## src/rtl/data_io_pkg.sv

```systemverilog
// Shared constants and types for the IO-controller file download port.
// Command codes match the ARM IO controller's user_io protocol.
package data_io_pkg;

  localparam logic [7:0] UIO_FILE_TX     = 8'h53;
  localparam logic [7:0] UIO_FILE_TX_DAT = 8'h54;
  localparam logic [7:0] UIO_FILE_INDEX  = 8'h55;

  typedef enum logic [1:0] {
    ST_IDLE  = 2'd0,
    ST_LOAD  = 2'd1,
    ST_FLUSH = 2'd2
  } dl_state_t;

  function automatic int lane_count(input int dw);
    return dw / 8;
  endfunction

endpackage

```

## src/rtl/data_io_wide_spi_byte_rx.sv

```systemverilog
// Oversampling SPI byte receiver: synchronises sck/ss/sdi into clk and
// emits one-cycle strobes for the command byte and each payload byte.
module spi_byte_rx (
  input  logic       clk,
  input  logic       reset,
  input  logic       sck,
  input  logic       ss,
  input  logic       sdi,
  output logic [7:0] cmd,
  output logic [7:0] data,
  output logic       cmd_stb,
  output logic       byte_stb
);

  logic       sck_meta, sck_sync, sck_prev;
  logic       ss_meta, ss_sync;
  logic       sdi_meta, sdi_sync;
  logic       armed;
  logic [3:0] bit_cnt;
  logic [7:0] shift;
  logic       sck_rise;

  assign sck_rise = sck_sync & ~sck_prev & ~ss_sync;

  // The receiver stays disarmed after reset until a deselect is observed,
  // so a frame interrupted by reset cannot be misaligned.
  always_ff @(posedge clk) begin
    if (reset) begin
      sck_meta <= 1'b0;
      sck_sync <= 1'b0;
      sck_prev <= 1'b0;
      ss_meta  <= 1'b0;
      ss_sync  <= 1'b0;
      sdi_meta <= 1'b0;
      sdi_sync <= 1'b0;
      armed    <= 1'b0;
      bit_cnt  <= 4'd0;
      shift    <= 8'h00;
      cmd_stb  <= 1'b0;
      byte_stb <= 1'b0;
    end else begin
      sck_meta <= sck;
      sck_sync <= sck_meta;
      sck_prev <= sck_sync;
      ss_meta  <= ss;
      ss_sync  <= ss_meta;
      sdi_meta <= sdi;
      sdi_sync <= sdi_meta;
      cmd_stb  <= 1'b0;
      byte_stb <= 1'b0;
      if (ss_sync) begin
        armed   <= 1'b1;
        bit_cnt <= 4'd0;
      end else if (sck_rise && armed) begin
        shift <= {shift[6:0], sdi_sync};
        if (bit_cnt == 4'd7) begin
          cmd_stb <= 1'b1;
          bit_cnt <= 4'd8;
        end else if (bit_cnt == 4'd15) begin
          byte_stb <= 1'b1;
          bit_cnt  <= 4'd8;
        end else begin
          bit_cnt <= bit_cnt + 4'd1;
        end
      end
    end
  end

  assign cmd  = shift;
  assign data = shift;

endmodule

```

## src/rtl/data_io_wide.sv

```systemverilog
// IO-controller download port: decodes file transfer commands, packs bytes
// into DW-bit words and hands them to RAM through a wr/wr_ack handshake.
module data_io_wide #(
  parameter int            DW         = 8,
  parameter int            AW         = 25,
  parameter logic [AW-1:0] START_ADDR = '0
) (
  input  logic            clk,
  input  logic            reset,
  input  logic            sck,
  input  logic            ss,
  input  logic            sdi,
  output logic            downloading,
  output logic [AW-1:0]   size,
  output logic [7:0]      index,
  output logic            wr,
  input  logic            wr_ack,
  output logic [AW-1:0]   a,
  output logic [DW-1:0]   d,
  output logic [DW/8-1:0] be,
  output logic            overflow
);
  import data_io_pkg::*;

  localparam int            LANES     = lane_count(DW);
  localparam int            LW        = (LANES > 1) ? $clog2(LANES) : 1;
  localparam logic [LW-1:0] LAST_LANE = LW'(LANES - 1);

  dl_state_t        state, state_next;
  logic [7:0]       rx_cmd, rx_data, cur_cmd;
  logic             cmd_stb, byte_stb;
  logic [AW-1:0]    next_addr;
  logic [LW-1:0]    lane_ptr;
  logic [DW-1:0]    word_buf, buf_merged, word_d;
  logic [LANES-1:0] word_be, be_merged, word_be_out;
  logic             start_stb, end_stb, data_stb;
  logic             fill_done, flush_done, word_done;
  logic             accept, drop, pending_next;

  spi_byte_rx u_rx (
    .clk      (clk),
    .reset    (reset),
    .sck      (sck),
    .ss       (ss),
    .sdi      (sdi),
    .cmd      (rx_cmd),
    .data     (rx_data),
    .cmd_stb  (cmd_stb),
    .byte_stb (byte_stb)
  );

  // Byte decode, lane merge and word-issue decisions for this cycle.
  always_comb begin
    start_stb  = byte_stb && (cur_cmd == UIO_FILE_TX) && rx_data[0];
    end_stb    = byte_stb && (cur_cmd == UIO_FILE_TX) && !rx_data[0] && (state == ST_LOAD);
    data_stb   = byte_stb && (cur_cmd == UIO_FILE_TX_DAT) && (state == ST_LOAD);
    buf_merged = word_buf;
    be_merged  = word_be;
    for (int i = 0; i < LANES; i++) begin
      if (lane_ptr == LW'(i)) begin
        buf_merged[8*i +: 8] = rx_data;
        be_merged[i]         = 1'b1;
      end else begin
        buf_merged[8*i +: 8] = word_buf[8*i +: 8];
        be_merged[i]         = word_be[i];
      end
    end
    fill_done  = data_stb && (lane_ptr == LAST_LANE);
    flush_done = end_stb && (lane_ptr != '0);
    word_done  = fill_done || flush_done;
    if (fill_done) begin
      word_d      = buf_merged;
      word_be_out = '1;
    end else begin
      word_d      = word_buf;
      word_be_out = word_be;
    end
    accept       = word_done && (!wr || wr_ack);
    drop         = word_done && wr && !wr_ack;
    pending_next = accept || (wr && !wr_ack);
  end

  always_ff @(posedge clk) begin
    if (reset) begin
      state <= ST_IDLE;
    end else begin
      state <= state_next;
    end
  end

  always_comb begin
    state_next = state;
    case (state)
      ST_IDLE: begin
        if (start_stb) state_next = ST_LOAD;
        else           state_next = ST_IDLE;
      end
      ST_LOAD: begin
        if (start_stb)    state_next = ST_LOAD;
        else if (end_stb) state_next = pending_next ? ST_FLUSH : ST_IDLE;
        else              state_next = ST_LOAD;
      end
      ST_FLUSH: begin
        if (start_stb)            state_next = ST_LOAD;
        else if (!wr || wr_ack)   state_next = ST_IDLE;
        else                      state_next = ST_FLUSH;
      end
      default: state_next = ST_IDLE;
    endcase
  end

  // A start aborts any pending write; otherwise completed words either load
  // the output register or are dropped when the previous one is unacknowledged.
  always_ff @(posedge clk) begin
    if (reset) begin
      cur_cmd     <= 8'h00;
      index       <= 8'h00;
      downloading <= 1'b0;
      next_addr   <= '0;
      size        <= '0;
      lane_ptr    <= '0;
      word_buf    <= '0;
      word_be     <= '0;
      overflow    <= 1'b0;
      wr          <= 1'b0;
      a           <= '0;
      d           <= '0;
      be          <= '0;
    end else begin
      if (cmd_stb) cur_cmd <= rx_cmd;
      if (byte_stb && (cur_cmd == UIO_FILE_INDEX)) index <= rx_data;
      downloading <= (state_next != ST_IDLE);
      if (start_stb) begin
        next_addr <= START_ADDR;
        size      <= '0;
        lane_ptr  <= '0;
        word_buf  <= '0;
        word_be   <= '0;
        overflow  <= 1'b0;
        wr        <= 1'b0;
      end else begin
        if (data_stb) begin
          size <= size + AW'(1);
          if (fill_done) begin
            lane_ptr  <= '0;
            word_buf  <= '0;
            word_be   <= '0;
            next_addr <= next_addr + AW'(LANES);
          end else begin
            lane_ptr <= lane_ptr + LW'(1);
            word_buf <= buf_merged;
            word_be  <= be_merged;
          end
        end else if (flush_done) begin
          lane_ptr  <= '0;
          word_buf  <= '0;
          word_be   <= '0;
          next_addr <= next_addr + AW'(LANES);
        end
        if (accept) begin
          wr <= 1'b1;
          a  <= next_addr;
          d  <= word_d;
          be <= word_be_out;
        end else if (wr && wr_ack) begin
          wr <= 1'b0;
        end
        if (drop) overflow <= 1'b1;
      end
    end
  end

endmodule

```

## config.mk

```make
export PLATFORM = asap7
export DESIGN_NAME = data_io_wide
export DESIGN_NICKNAME = d
export VERILOG_FILES = /design/src/rtl/data_io_pkg.sv /design/src/rtl/data_io_wide_spi_byte_rx.sv /design/src/rtl/data_io_wide.sv
export SDC_FILE = /design/constraint.sdc
export NUM_CORES = 1
export LEC_CHECK = 0
export CAP_MARGIN = 20
export CELL_PAD_IN_SITES_DETAIL_PLACEMENT = 1
export CELL_PAD_IN_SITES_GLOBAL_PLACEMENT = 2
export CORE_ASPECT_RATIO = 1.5
export CORE_MARGIN = 1
export CORE_UTILIZATION = 37
export CORNER = BC
export DETAILED_ROUTE_END_ITERATION = 10
export DONT_BUFFER_PORTS = 1
export GPL_TIMING_DRIVEN = 0
export PLACE_DENSITY = 0.86
export SYNTH_ARGS = -nofsm -noshare
export SYNTH_HDL_FRONTEND = slang
export SYNTH_SLANG_ARGS = --single-unit
```

## constraint.sdc

```tcl
# times in ps, capacitances in fF
create_clock -name clk -period 220 [get_ports clk]
set_clock_uncertainty 15 [all_clocks]
set_input_delay 22 -clock clk [delete_from_list [all_inputs] [get_ports clk]]
set_output_delay 22 -clock clk [all_outputs]
set_load 0.5 [all_outputs]
```

==> run metrics, run 1 <==
Die Y 20.5 um; Nets 753; M2 usage 14.7%; Worst Path Arrival 267 ps; Pleak 72.2 nW; DRC Markers 0; row cnt 68; most common cell after layout, fill and taps aside INVx1; ys async rst share 0%; DRT iter0 DRCs 147; vias per inst 6.86; failing checks setup timing; # setup viols final 18; M3 usage 20.2%; Synth Warn # 1; drt pass-1 iters 5; M2 Wirelength 679 um; R2R Setup Slk -4 ps; Die ar. 294 um2; critical setup path kind flop to flop; core area 226 um2; WL/cell 2.26 um; dpl cells 797; global route hottest layer M3; Top FF cell, synth DFFHQNx1; CTS tree built; Area growth syn-to-layout 21.2%; pwr dens 20,100 mW/mm2; Reg clk slew, reported paths 12 ps; Max Root-Sink Buffers 2; startpoint types flop; Worst path most repeated cell OR5x1; max frequency 4.46 GHz; slowest stage cell, crit path OR5x1; final design utilization 45.3%; post-synthesis register bit count 127; first-pass GRT wire length 3070 um; maxcap violations 0; top-area cell type share of the netlist area 43.8%; Ports 76; run status complete, but fails checks; Setup crit end kind flop; Hold Crit Class input pin to flop; final worst path period share 102%; Hold Worst Slack 3.93 ps; GPL Wtd Cong 0.567; relative slew slack 82.0%; Die X 14.3 um; Syn Area/Cell 0.128 um2; Ant. Diodes 0; Final WS setup -4.23 ps; largest net degree at the start of global routing 17; TritonCTS buffer count 17; Slew Viols, Final 0; Fin. Hold Viols 0; VDD IR max 0.00617 V; Synth area leaders DFFHQNx1, OA211x2, INVx1; GRT Total Usage 8.30%; distinct cell type count of the synthesized netlist 33; DRT Wirelength 2030 um; crit-path cells OR4x1, OR5x1, OR5x1, OA211x2, AO21x2; M4 Wirelength 105 um; peak per-stage delay on the critical path 48 ps; ANT nets after route 0; share of layout cells above drive strength 1 37.5%; Skew-Pair Late Insertion Delay 63 ps; root buf cell BUFx4; number of global-route vias before repair 6,088; starting density of the core 37.4%; DP Worst Slack -22.6 ps; H-tree Lvls 4; DR vias 6,150; RSZ-0062 raised after global routing true; Post-Syn Area 84.6 um2; Crit path required time 263 ps; total power 2.06 mW; sequential-to-total area share from yosys stat 43.8%; # clock sinks 127; most frequent cells in the layout INVx1, DFFHQNx1, NAND2x1; M4 Usage GRT 2.33%; DR WL M3 1170 um; crit path time final 224 ps; Post-DP HPWL 1460 um; Mapped Cells 661; worst-path maximum fanout 5; GR Overflow Total 0; slew of the pin with the lowest slew margin 57.7 ps; post-route insts no fill 896; post-synth top area cell DFFHQNx1; Port Buffer Count 0; Mapped Nets 667
## registers in the layout (all words and copies together), names as in the netlist, 2 cells and up
signal,count
d,8
cur_cmd,8
u_rx.cmd,8
index,8
a,25
size,25
state,2
u_rx.bit_cnt,4
next_addr,25
## power breakdown
part	total (mW)	switching, mW	internal, mW
logic	0.0396	0.0226	0.0169
clock network	1.14	0.399	0.745
registers	0.878	0.00261	0.875
total	2.06	0.425	1.64
## path summary, 6_finish.rpt
kind	startpoint	to	depth (start not counted)
worst max register to register	size[3]	size[8]	5
worst min-delay path	ss	u_rx.ss_meta	6
worst min register to register	u_rx.sdi_meta	u_rx.sdi_sync	1
worst max-delay path	size[3]	size[8]	5
## cell type report
| type | count | area (um2) |
|---|---|---|
| flip-flops and latches | 127 | 37.1 |
| fillers | 1378 | 124 |
| clock buffers | 25 | 5.61 |
| inverters | 134 | 5.89 |
| repair buffers | 68 | 5.82 |
| plain buffers | 32 | 3.50 |
| well taps | 136 | 3.97 |
| clock inverters | 7 | 0.656 |
| multi-input cells | 367 | 39.9 |
## kinds of logic (layout without fill, tap and decap cells)
logic type / after synthesis / in the layout / synth area share, %
AO/OA/AOI/OAI: 125 / 125 / 18.1
AND/OR/NAND/NOR: 232 / 232 / 26.3
flip-flops: 127 / 127 / 43.8
buffers and inverters: 167 / 266 / 9.93
XOR/XNOR: 10 / 10 / 1.91
## worst max-delay path: cells and delay by family, from the launching register on
family | cells | cell delay [ps]
and+or+nand+nor | 3 | 120
AOI/OAI and AO/OA | 2 | 45
DFF | 1 | 39
## per-layer routing
layer | share of wire (%) | vias to the layer above
M2 | 33 | 3403
M3 | 58 | 255
M4 | 5.2 | 75
M7 | 0 | -
M6 | 0 | 0
M1 | - | 2417
M5 | 3.4 | 0
## timing repair
action	CTS	global route
cloned	0	4
hold endpoints to repair	18	0
hold buffers	23	0
setup buffers	26	15
endpoints found under the setup margin	83	68
gates resized for setup	14	24
pin swaps	14	20
## through the flow
stage	TNS [ps]	instance area (um2)
2_1_floorplan	-68.8	85.1
3_3_place_gp	-1084	89.0
3_5_place_dp	-1173	89.0
4_1_cts	-17.7	99.8
5_1_grt	-148	102
6_report	-30.5	102
## cell usage after synthesis, types with 2 or more instances
library cell,n
AND4x1,8
NAND2x1,64
AOI211x1,2
AO21x1,17
NOR3x1,3
INVx1,134
OR4x1,23
AOI21x1,6
OA211x2,63
OAI21x1,7
OR5x1,16
BUFx3,4
NOR2x1,16
AND5x1,15
OR3x1,20
AO31x2,6
AND3x1,32
OA21x2,17
XNOR2x2,9
DFFHQNx1,127
BUFx2,28
OA31x2,5
AND2x2,20
OR2x2,10
Note: power is estimated with default switching activity, not from simulation.
==> run 2, diff against run 1 <==
--- a/config.mk
+++ b/config.mk
@@ -15,6 +15,7 @@
 export DETAILED_ROUTE_END_ITERATION = 10
 export DONT_BUFFER_PORTS = 1
 export GPL_TIMING_DRIVEN = 0
+export MAX_ROUTING_LAYER = M5
 export PLACE_DENSITY = 0.86
 export SYNTH_ARGS = -nofsm -noshare
 export SYNTH_HDL_FRONTEND = slang
==> run 2 against run 1 <==
  * The flow still finishes with violations (setup timing)
  * Sequential share of layout area rose by 0.093 points
  * Utilization fell by 0.12 points
  * Total power rose by 0.11%
  * Critical path depth did not move
  * Hold slack got worse by 0.73 ps
  * Final area fell by 0.26%
  * Via count fell by 1.0%
==> run metrics, run 2 (same netlist as run 1, synthesis figures left out) <==
most frequent cells in the layout INVx1, DFFHQNx1, NAND2x1; pwr dens 20,200 mW/mm2 (+0.36%); placed cell area 89.0 um2 (unchanged); CTS tree built; Net Sw Power 427 uW (+0.50%); starting density of the core 37.4% (unchanged); Die X 14.3 um (unchanged); core area 226 um2 (unchanged); Fin. Hold Viols 0 (unchanged); DRT iter0 DRCs 157 (+6.8%); total power 2.06 mW (+0.11%); Area growth syn-to-layout 20.9%; crit path time final 223 ps (-1.45 ps); combinational fraction of design power 1.9% (about the same); worst-path maximum fanout 5 (unchanged); TritonCTS buffer count 17 (unchanged); run status complete, but fails checks; max frequency 4.49 GHz (+0.65%); # clock sinks 127 (unchanged); Hold Crit Class input pin to flop; Die Y 20.5 um (unchanged); Worst Path Arrival 266 ps (about the same); slew of the pin with the lowest slew margin 55.7 ps (-2.03 ps); GRT Total Usage 10.8% (+2.5 points); Sum Neg Setup Slack -21.4 ps (+9.15 ps); row cnt 68 (unchanged); root buf cell BUFx4; post-route insts no fill 893 (-0.33%); first-pass GRT wire length 3070 um (+0.13%); maxcap violations 0 (unchanged); Max Root-Sink Buffers 2 (unchanged); Pleak 71.6 nW (-0.81%); DR WL M3 1140 um (-2.9%); VDD IR max 0.00617 V (about the same); DR vias 6,088 (-1.0%); critical setup path kind flop to flop; Slew Viols, Final 0 (unchanged); Port Buffer Count 0 (unchanged); Final WS setup -2.78 ps (+1.45 ps); final worst path period share 101% (-0.66 points); # setup viols final 16 (-2); dpl cells 797 (unchanged); Sw Share 20.7% (+0.081 points); RSZ-0062 raised after global routing true; R2R Setup Slk -3 ps (about the same); Seq pwr share 42.5% (about the same); largest net degree at the start of global routing 17 (unchanged); Setup crit end kind flop; relative slew slack 82.6% (+0.63 points); Largest regs a (25), next_addr (25), size (25); M4 Wirelength 115 um (+9.5%); Ports 76 (unchanged); Nets 750 (-0.40%); drt pass-1 iters 4 (-1); DRT Wirelength 2010 um (-0.89%); number of global-route vias before repair 6,087 (-0.016%); Crit path required time 263 ps (about the same); Cell Int Power 1.64 mW (about the same); Skew-Pair Late Insertion Delay 63 ps (about the same); GPL Wtd Cong 0.598 (+5.5%); post-route cell area 102 um2 (-0.26%); Ant. Diodes 0 (unchanged); most common cell after layout, fill and taps aside INVx1; Reg clk slew, reported paths 12 ps (about the same); GR Overflow Total 0 (unchanged); failing checks setup timing; ANT nets after route 0 (unchanged); vias per inst 6.82 (-0.68%); share of layout cells above drive strength 1 37.0% (-0.51 points); startpoint types flop; Die ar. 294 um2 (unchanged); Clk network pwr share 55.6% (about the same); M2 Wirelength 669 um (-1.5%); H-tree Lvls 4 (unchanged); Post-DP HPWL 1460 um (unchanged); DRC Markers 0 (unchanged); WL/cell 2.25 um (-0.56%)
run 2: changes by cell type in the layout (fill, tap and decap cells not counted), sizes merged:
cell / previous run / this run
BUF: 125 / 122
run 2: final cells by class:
cell class,instances,area [um2]
plain buffers,32,3.51
clock buffers,25,5.61
clock inverters,7,0.656
fillers,1377,124
inverters,134,5.89
multi-input cells,367,39.9
flip-flops and latches,127,37.1
well taps,136,3.97
repair buffers,65,5.53
run 2: per-stage QoR:
step | hold slack (ps) | util [%] | setup slack, ps
after floorplan | 9.15 | - | -8.10
after global routing | 0.208 | 45.2 | -7.10
after global placement | 9.29 | 39.4 | -19.6
after CTS | 0.947 | 44.1 | -6.97
after detailed placement | 9.31 | 39.4 | -22.6
final | 3.21 | 45.2 | -2.78
run 2: final timing paths:
| check | from | to | cells past startpoint |
|---|---|---|---|
| hold reg to reg | u_rx.sdi_meta | u_rx.sdi_sync | 1 |
| setup / recovery | size[3] | size[8] | 5 |
| hold / removal | ss | u_rx.ss_meta | 6 |
| setup reg to reg | size[3] | size[8] | 5 |
run 2: per-layer routing:
metal	vias up	share of wire, %	track usage [%]
M1	2412	-	-
M2	3311	33	14.7
M3	292	57	19.9
M4	73	5.7	2.37
M5	0	4.2	2.86
M6	0	0	-
M7	-	0	-
run 2: what timing repair did:
action | CTS | global route
endpoints found under the hold margin | 18 | 0
gates cloned | 0 | 2
pin swaps | 14 | 22
endpoints found under the setup margin | 83 | 74
hold buffers | 23 | 0
setup buffers | 26 | 14
gates resized for setup | 13 | 19
run 2: power by group through the flow:
stage | Clock (mW) | Combinational (mW) | Sequential, mW
after global routing | 1.18 | 0.0413 | 0.877
after global placement | 0 | 0.0288 | 0.905
after CTS | 1.16 | 0.0380 | 0.878
after detailed placement | 0 | 0.0290 | 0.905
after floorplan | 0 | 0.0234 | 0.904
final | 1.15 | 0.0394 | 0.878
run 2: critical path, stage by stage (launching register included):
cell      delay, ps
DFFHQNx1         38
OR4x1            33
OR5x1            39
OR5x1            47
OA211x2          27
AO21x2           18
==> run 3, diff against run 2 <==
--- a/config.mk
+++ b/config.mk
@@ -17,6 +17,7 @@
 export GPL_TIMING_DRIVEN = 0
 export MAX_ROUTING_LAYER = M5
 export PLACE_DENSITY = 0.86
+export SKIP_LAST_GASP = 1
 export SYNTH_ARGS = -nofsm -noshare
 export SYNTH_HDL_FRONTEND = slang
 export SYNTH_SLANG_ARGS = --single-unit
==> run 3 against run 2 <==
  * The flow still finishes with violations (setup timing)
  * Sequential power is essentially flat
  * Clock power barely moved
  * Critical endpoint unchanged
  * Non-clock buffer count unchanged
  * Highest routed layer unchanged
  * Final area shrank 0.19%
  * Maximum frequency shrank 0.48%
==> run metrics, run 3 (same netlist as run 1, synthesis figures left out) <==
run status complete, but fails checks; failing checks setup timing; core area 226 um2 (unchanged); Nets 750 (unchanged); CTS tree built; max frequency 4.47 GHz (-0.48%); Die Y 20.5 um (unchanged); min-delay src ss; Slew Viols, Final 0 (unchanged); maxcap violations 0 (unchanged); relative slew slack 82.3% (-0.31 points); final-layout fill cell count 1,375 (-0.15%); starting density of the core 37.4% (unchanged); row cnt 68 (unchanged); most common cell after layout, fill and taps aside INVx1; ANT nets after route 0 (unchanged); RSZ-0062 raised after global routing true; multi-input combinational cell area 39.8 um2 (-0.44%); Area growth syn-to-layout 20.6%; final design utilization 45.1% (-0.084 points); Die X 14.3 um (unchanged); DRT Wirelength 2010 um (-0.15%); # clock sinks 127 (unchanged); Crit path required time 263 ps (about the same); share of layout cells above drive strength 1 36.9% (-0.13 points); GR Overflow Total 0 (unchanged); largest net degree at the start of global routing 17 (unchanged); startpoint types flop; crit path time final 224 ps (+1.07 ps); Reg area 37.1 um2 (unchanged); Die ar. 294 um2 (unchanged); Final WS setup -3.85 ps (-1.07 ps); most frequent cells in the layout INVx1, DFFHQNx1, NAND2x1; WL/cell 2.25 um (-0.15%); pwr dens 20,200 mW/mm2 (+0.15%); critical setup path kind flop to flop; Post-DP HPWL 1460 um (unchanged); launching point of the worst reg2reg path size[3]; Max Root-Sink Buffers 2 (unchanged); H-tree Lvls 4 (unchanged); first-pass GRT wire length 3070 um (unchanged); Hold Crit Depth 6 (unchanged); slew of the pin with the lowest slew margin 56.7 ps (+0.994 ps); Largest regs a (25), next_addr (25), size (25); Hold Worst Slack 3.12 ps (-0.0924 ps); TritonCTS buffer count 17 (unchanged); final worst path period share 102% (+0.49 points); DRC Markers 0 (unchanged); GRT Total Usage 10.8% (unchanged); Worst Path Arrival 266 ps (about the same); root buf cell BUFx4; Ant. Diodes 0 (unchanged); VDD IR max 0.00617 V (about the same); Reg clk slew, reported paths 12 ps (about the same); vias per inst 6.79 (-0.44%); DR vias 6,061 (-0.44%); WHS Endpoint u_rx.ss_meta; Reg2Reg Depth 5 (unchanged); Port Buffer Count 0 (unchanged); Skew-Pair Late Insertion Delay 64 ps (about the same); drt pass-1 iters 4 (unchanged); worst-path maximum fanout 5 (unchanged); Hold Crit Class input pin to flop; Worst R2R End size[8]; Fin. Hold Viols 0 (unchanged); DRT iter0 DRCs 162 (+3.2%); Ports 76 (unchanged); number of global-route vias before repair 6,085 (-0.033%); Setup crit end kind flop; Pleak 71.5 nW (-0.14%); R2R Setup Slk -4 ps (about the same); # setup viols final 15 (-1); GPL Wtd Cong 0.598 (unchanged)
-- run 3: final cells by class --
cell class	count	area share, %
multi-input combinational	367	39.0
sequential	127	36.4
inverter	134	5.77
clock buffer	25	5.50
timing repair buffer	65	5.40
tap	136	3.89
buffer	32	3.44
clock inverter	7	0.643
-- run 3: metal layers --
metal / up-vias / global-route usage (%) / wire [um]
M5: 0 / 2.86 / 83
M3: 266 / 19.9 / 1140
M7: - / - / 0
M4: 77 / 2.37 / 110
M6: 0 / - / 0
M2: 3307 / 14.7 / 674
M1: 2411 / - / -
-- run 3: where the power goes --
| group | leakage, nW | switching, mW | internal (mW) |
|---|---|---|---|
| sequential | 21.1 | 0.00260 | 0.875 |
| combinational | 44.5 | 0.0226 | 0.0168 |
| clock | 5.94 | 0.401 | 0.746 |
| total | 71.5 | 0.426 | 1.64 |
-- run 3: stage by stage --
step	setup WS (ps)	area (um2)	setup TNS (ps)	total power, mW	cells
floorplan	-8.10	85.1	-68.8	0.928	661
global placement	-19.6	89.0	-1090	0.934	797
detailed placement	-22.6	89.0	-1177	0.934	797
CTS	-6.97	99.8	-17.8	2.07	878
global route	-8.55	102	-169	2.10	893
finish	-3.85	102	-22.8	2.06	893
-- run 3: worst max-delay path, cell delays in order (launching register included) --
cell and delay (ps):
DFFHQNx1 39, OR4x1 32, OR5x1 39, OR5x1 47, OA211x2 27, AO21x2 18
-- run 3: worst max-delay path by stage --
stage,startpoint,end,slack [ps],cells after the start
3_3_place_gp,cur_cmd[0],a[2],-20,6
2_1_floorplan,next_addr[9],next_addr[12],-8,6
5_1_grt,size[3],size[8],-9,5
6_report,size[3],size[8],-4,5
4_1_cts,size[3],size[8],-7,5
3_5_place_dp,cur_cmd[0],a[1],-23,6
-- run 3: timing repair --
action / CTS / global route
setup buffers: 26 / 14
cloned: 0 / 2
hold buffers: 23 / 0
pin swaps: 14 / 13
hold endpoints to repair: 18 / 0
resized for setup: 13 / 17
setup endpoints to repair: 83 / 74
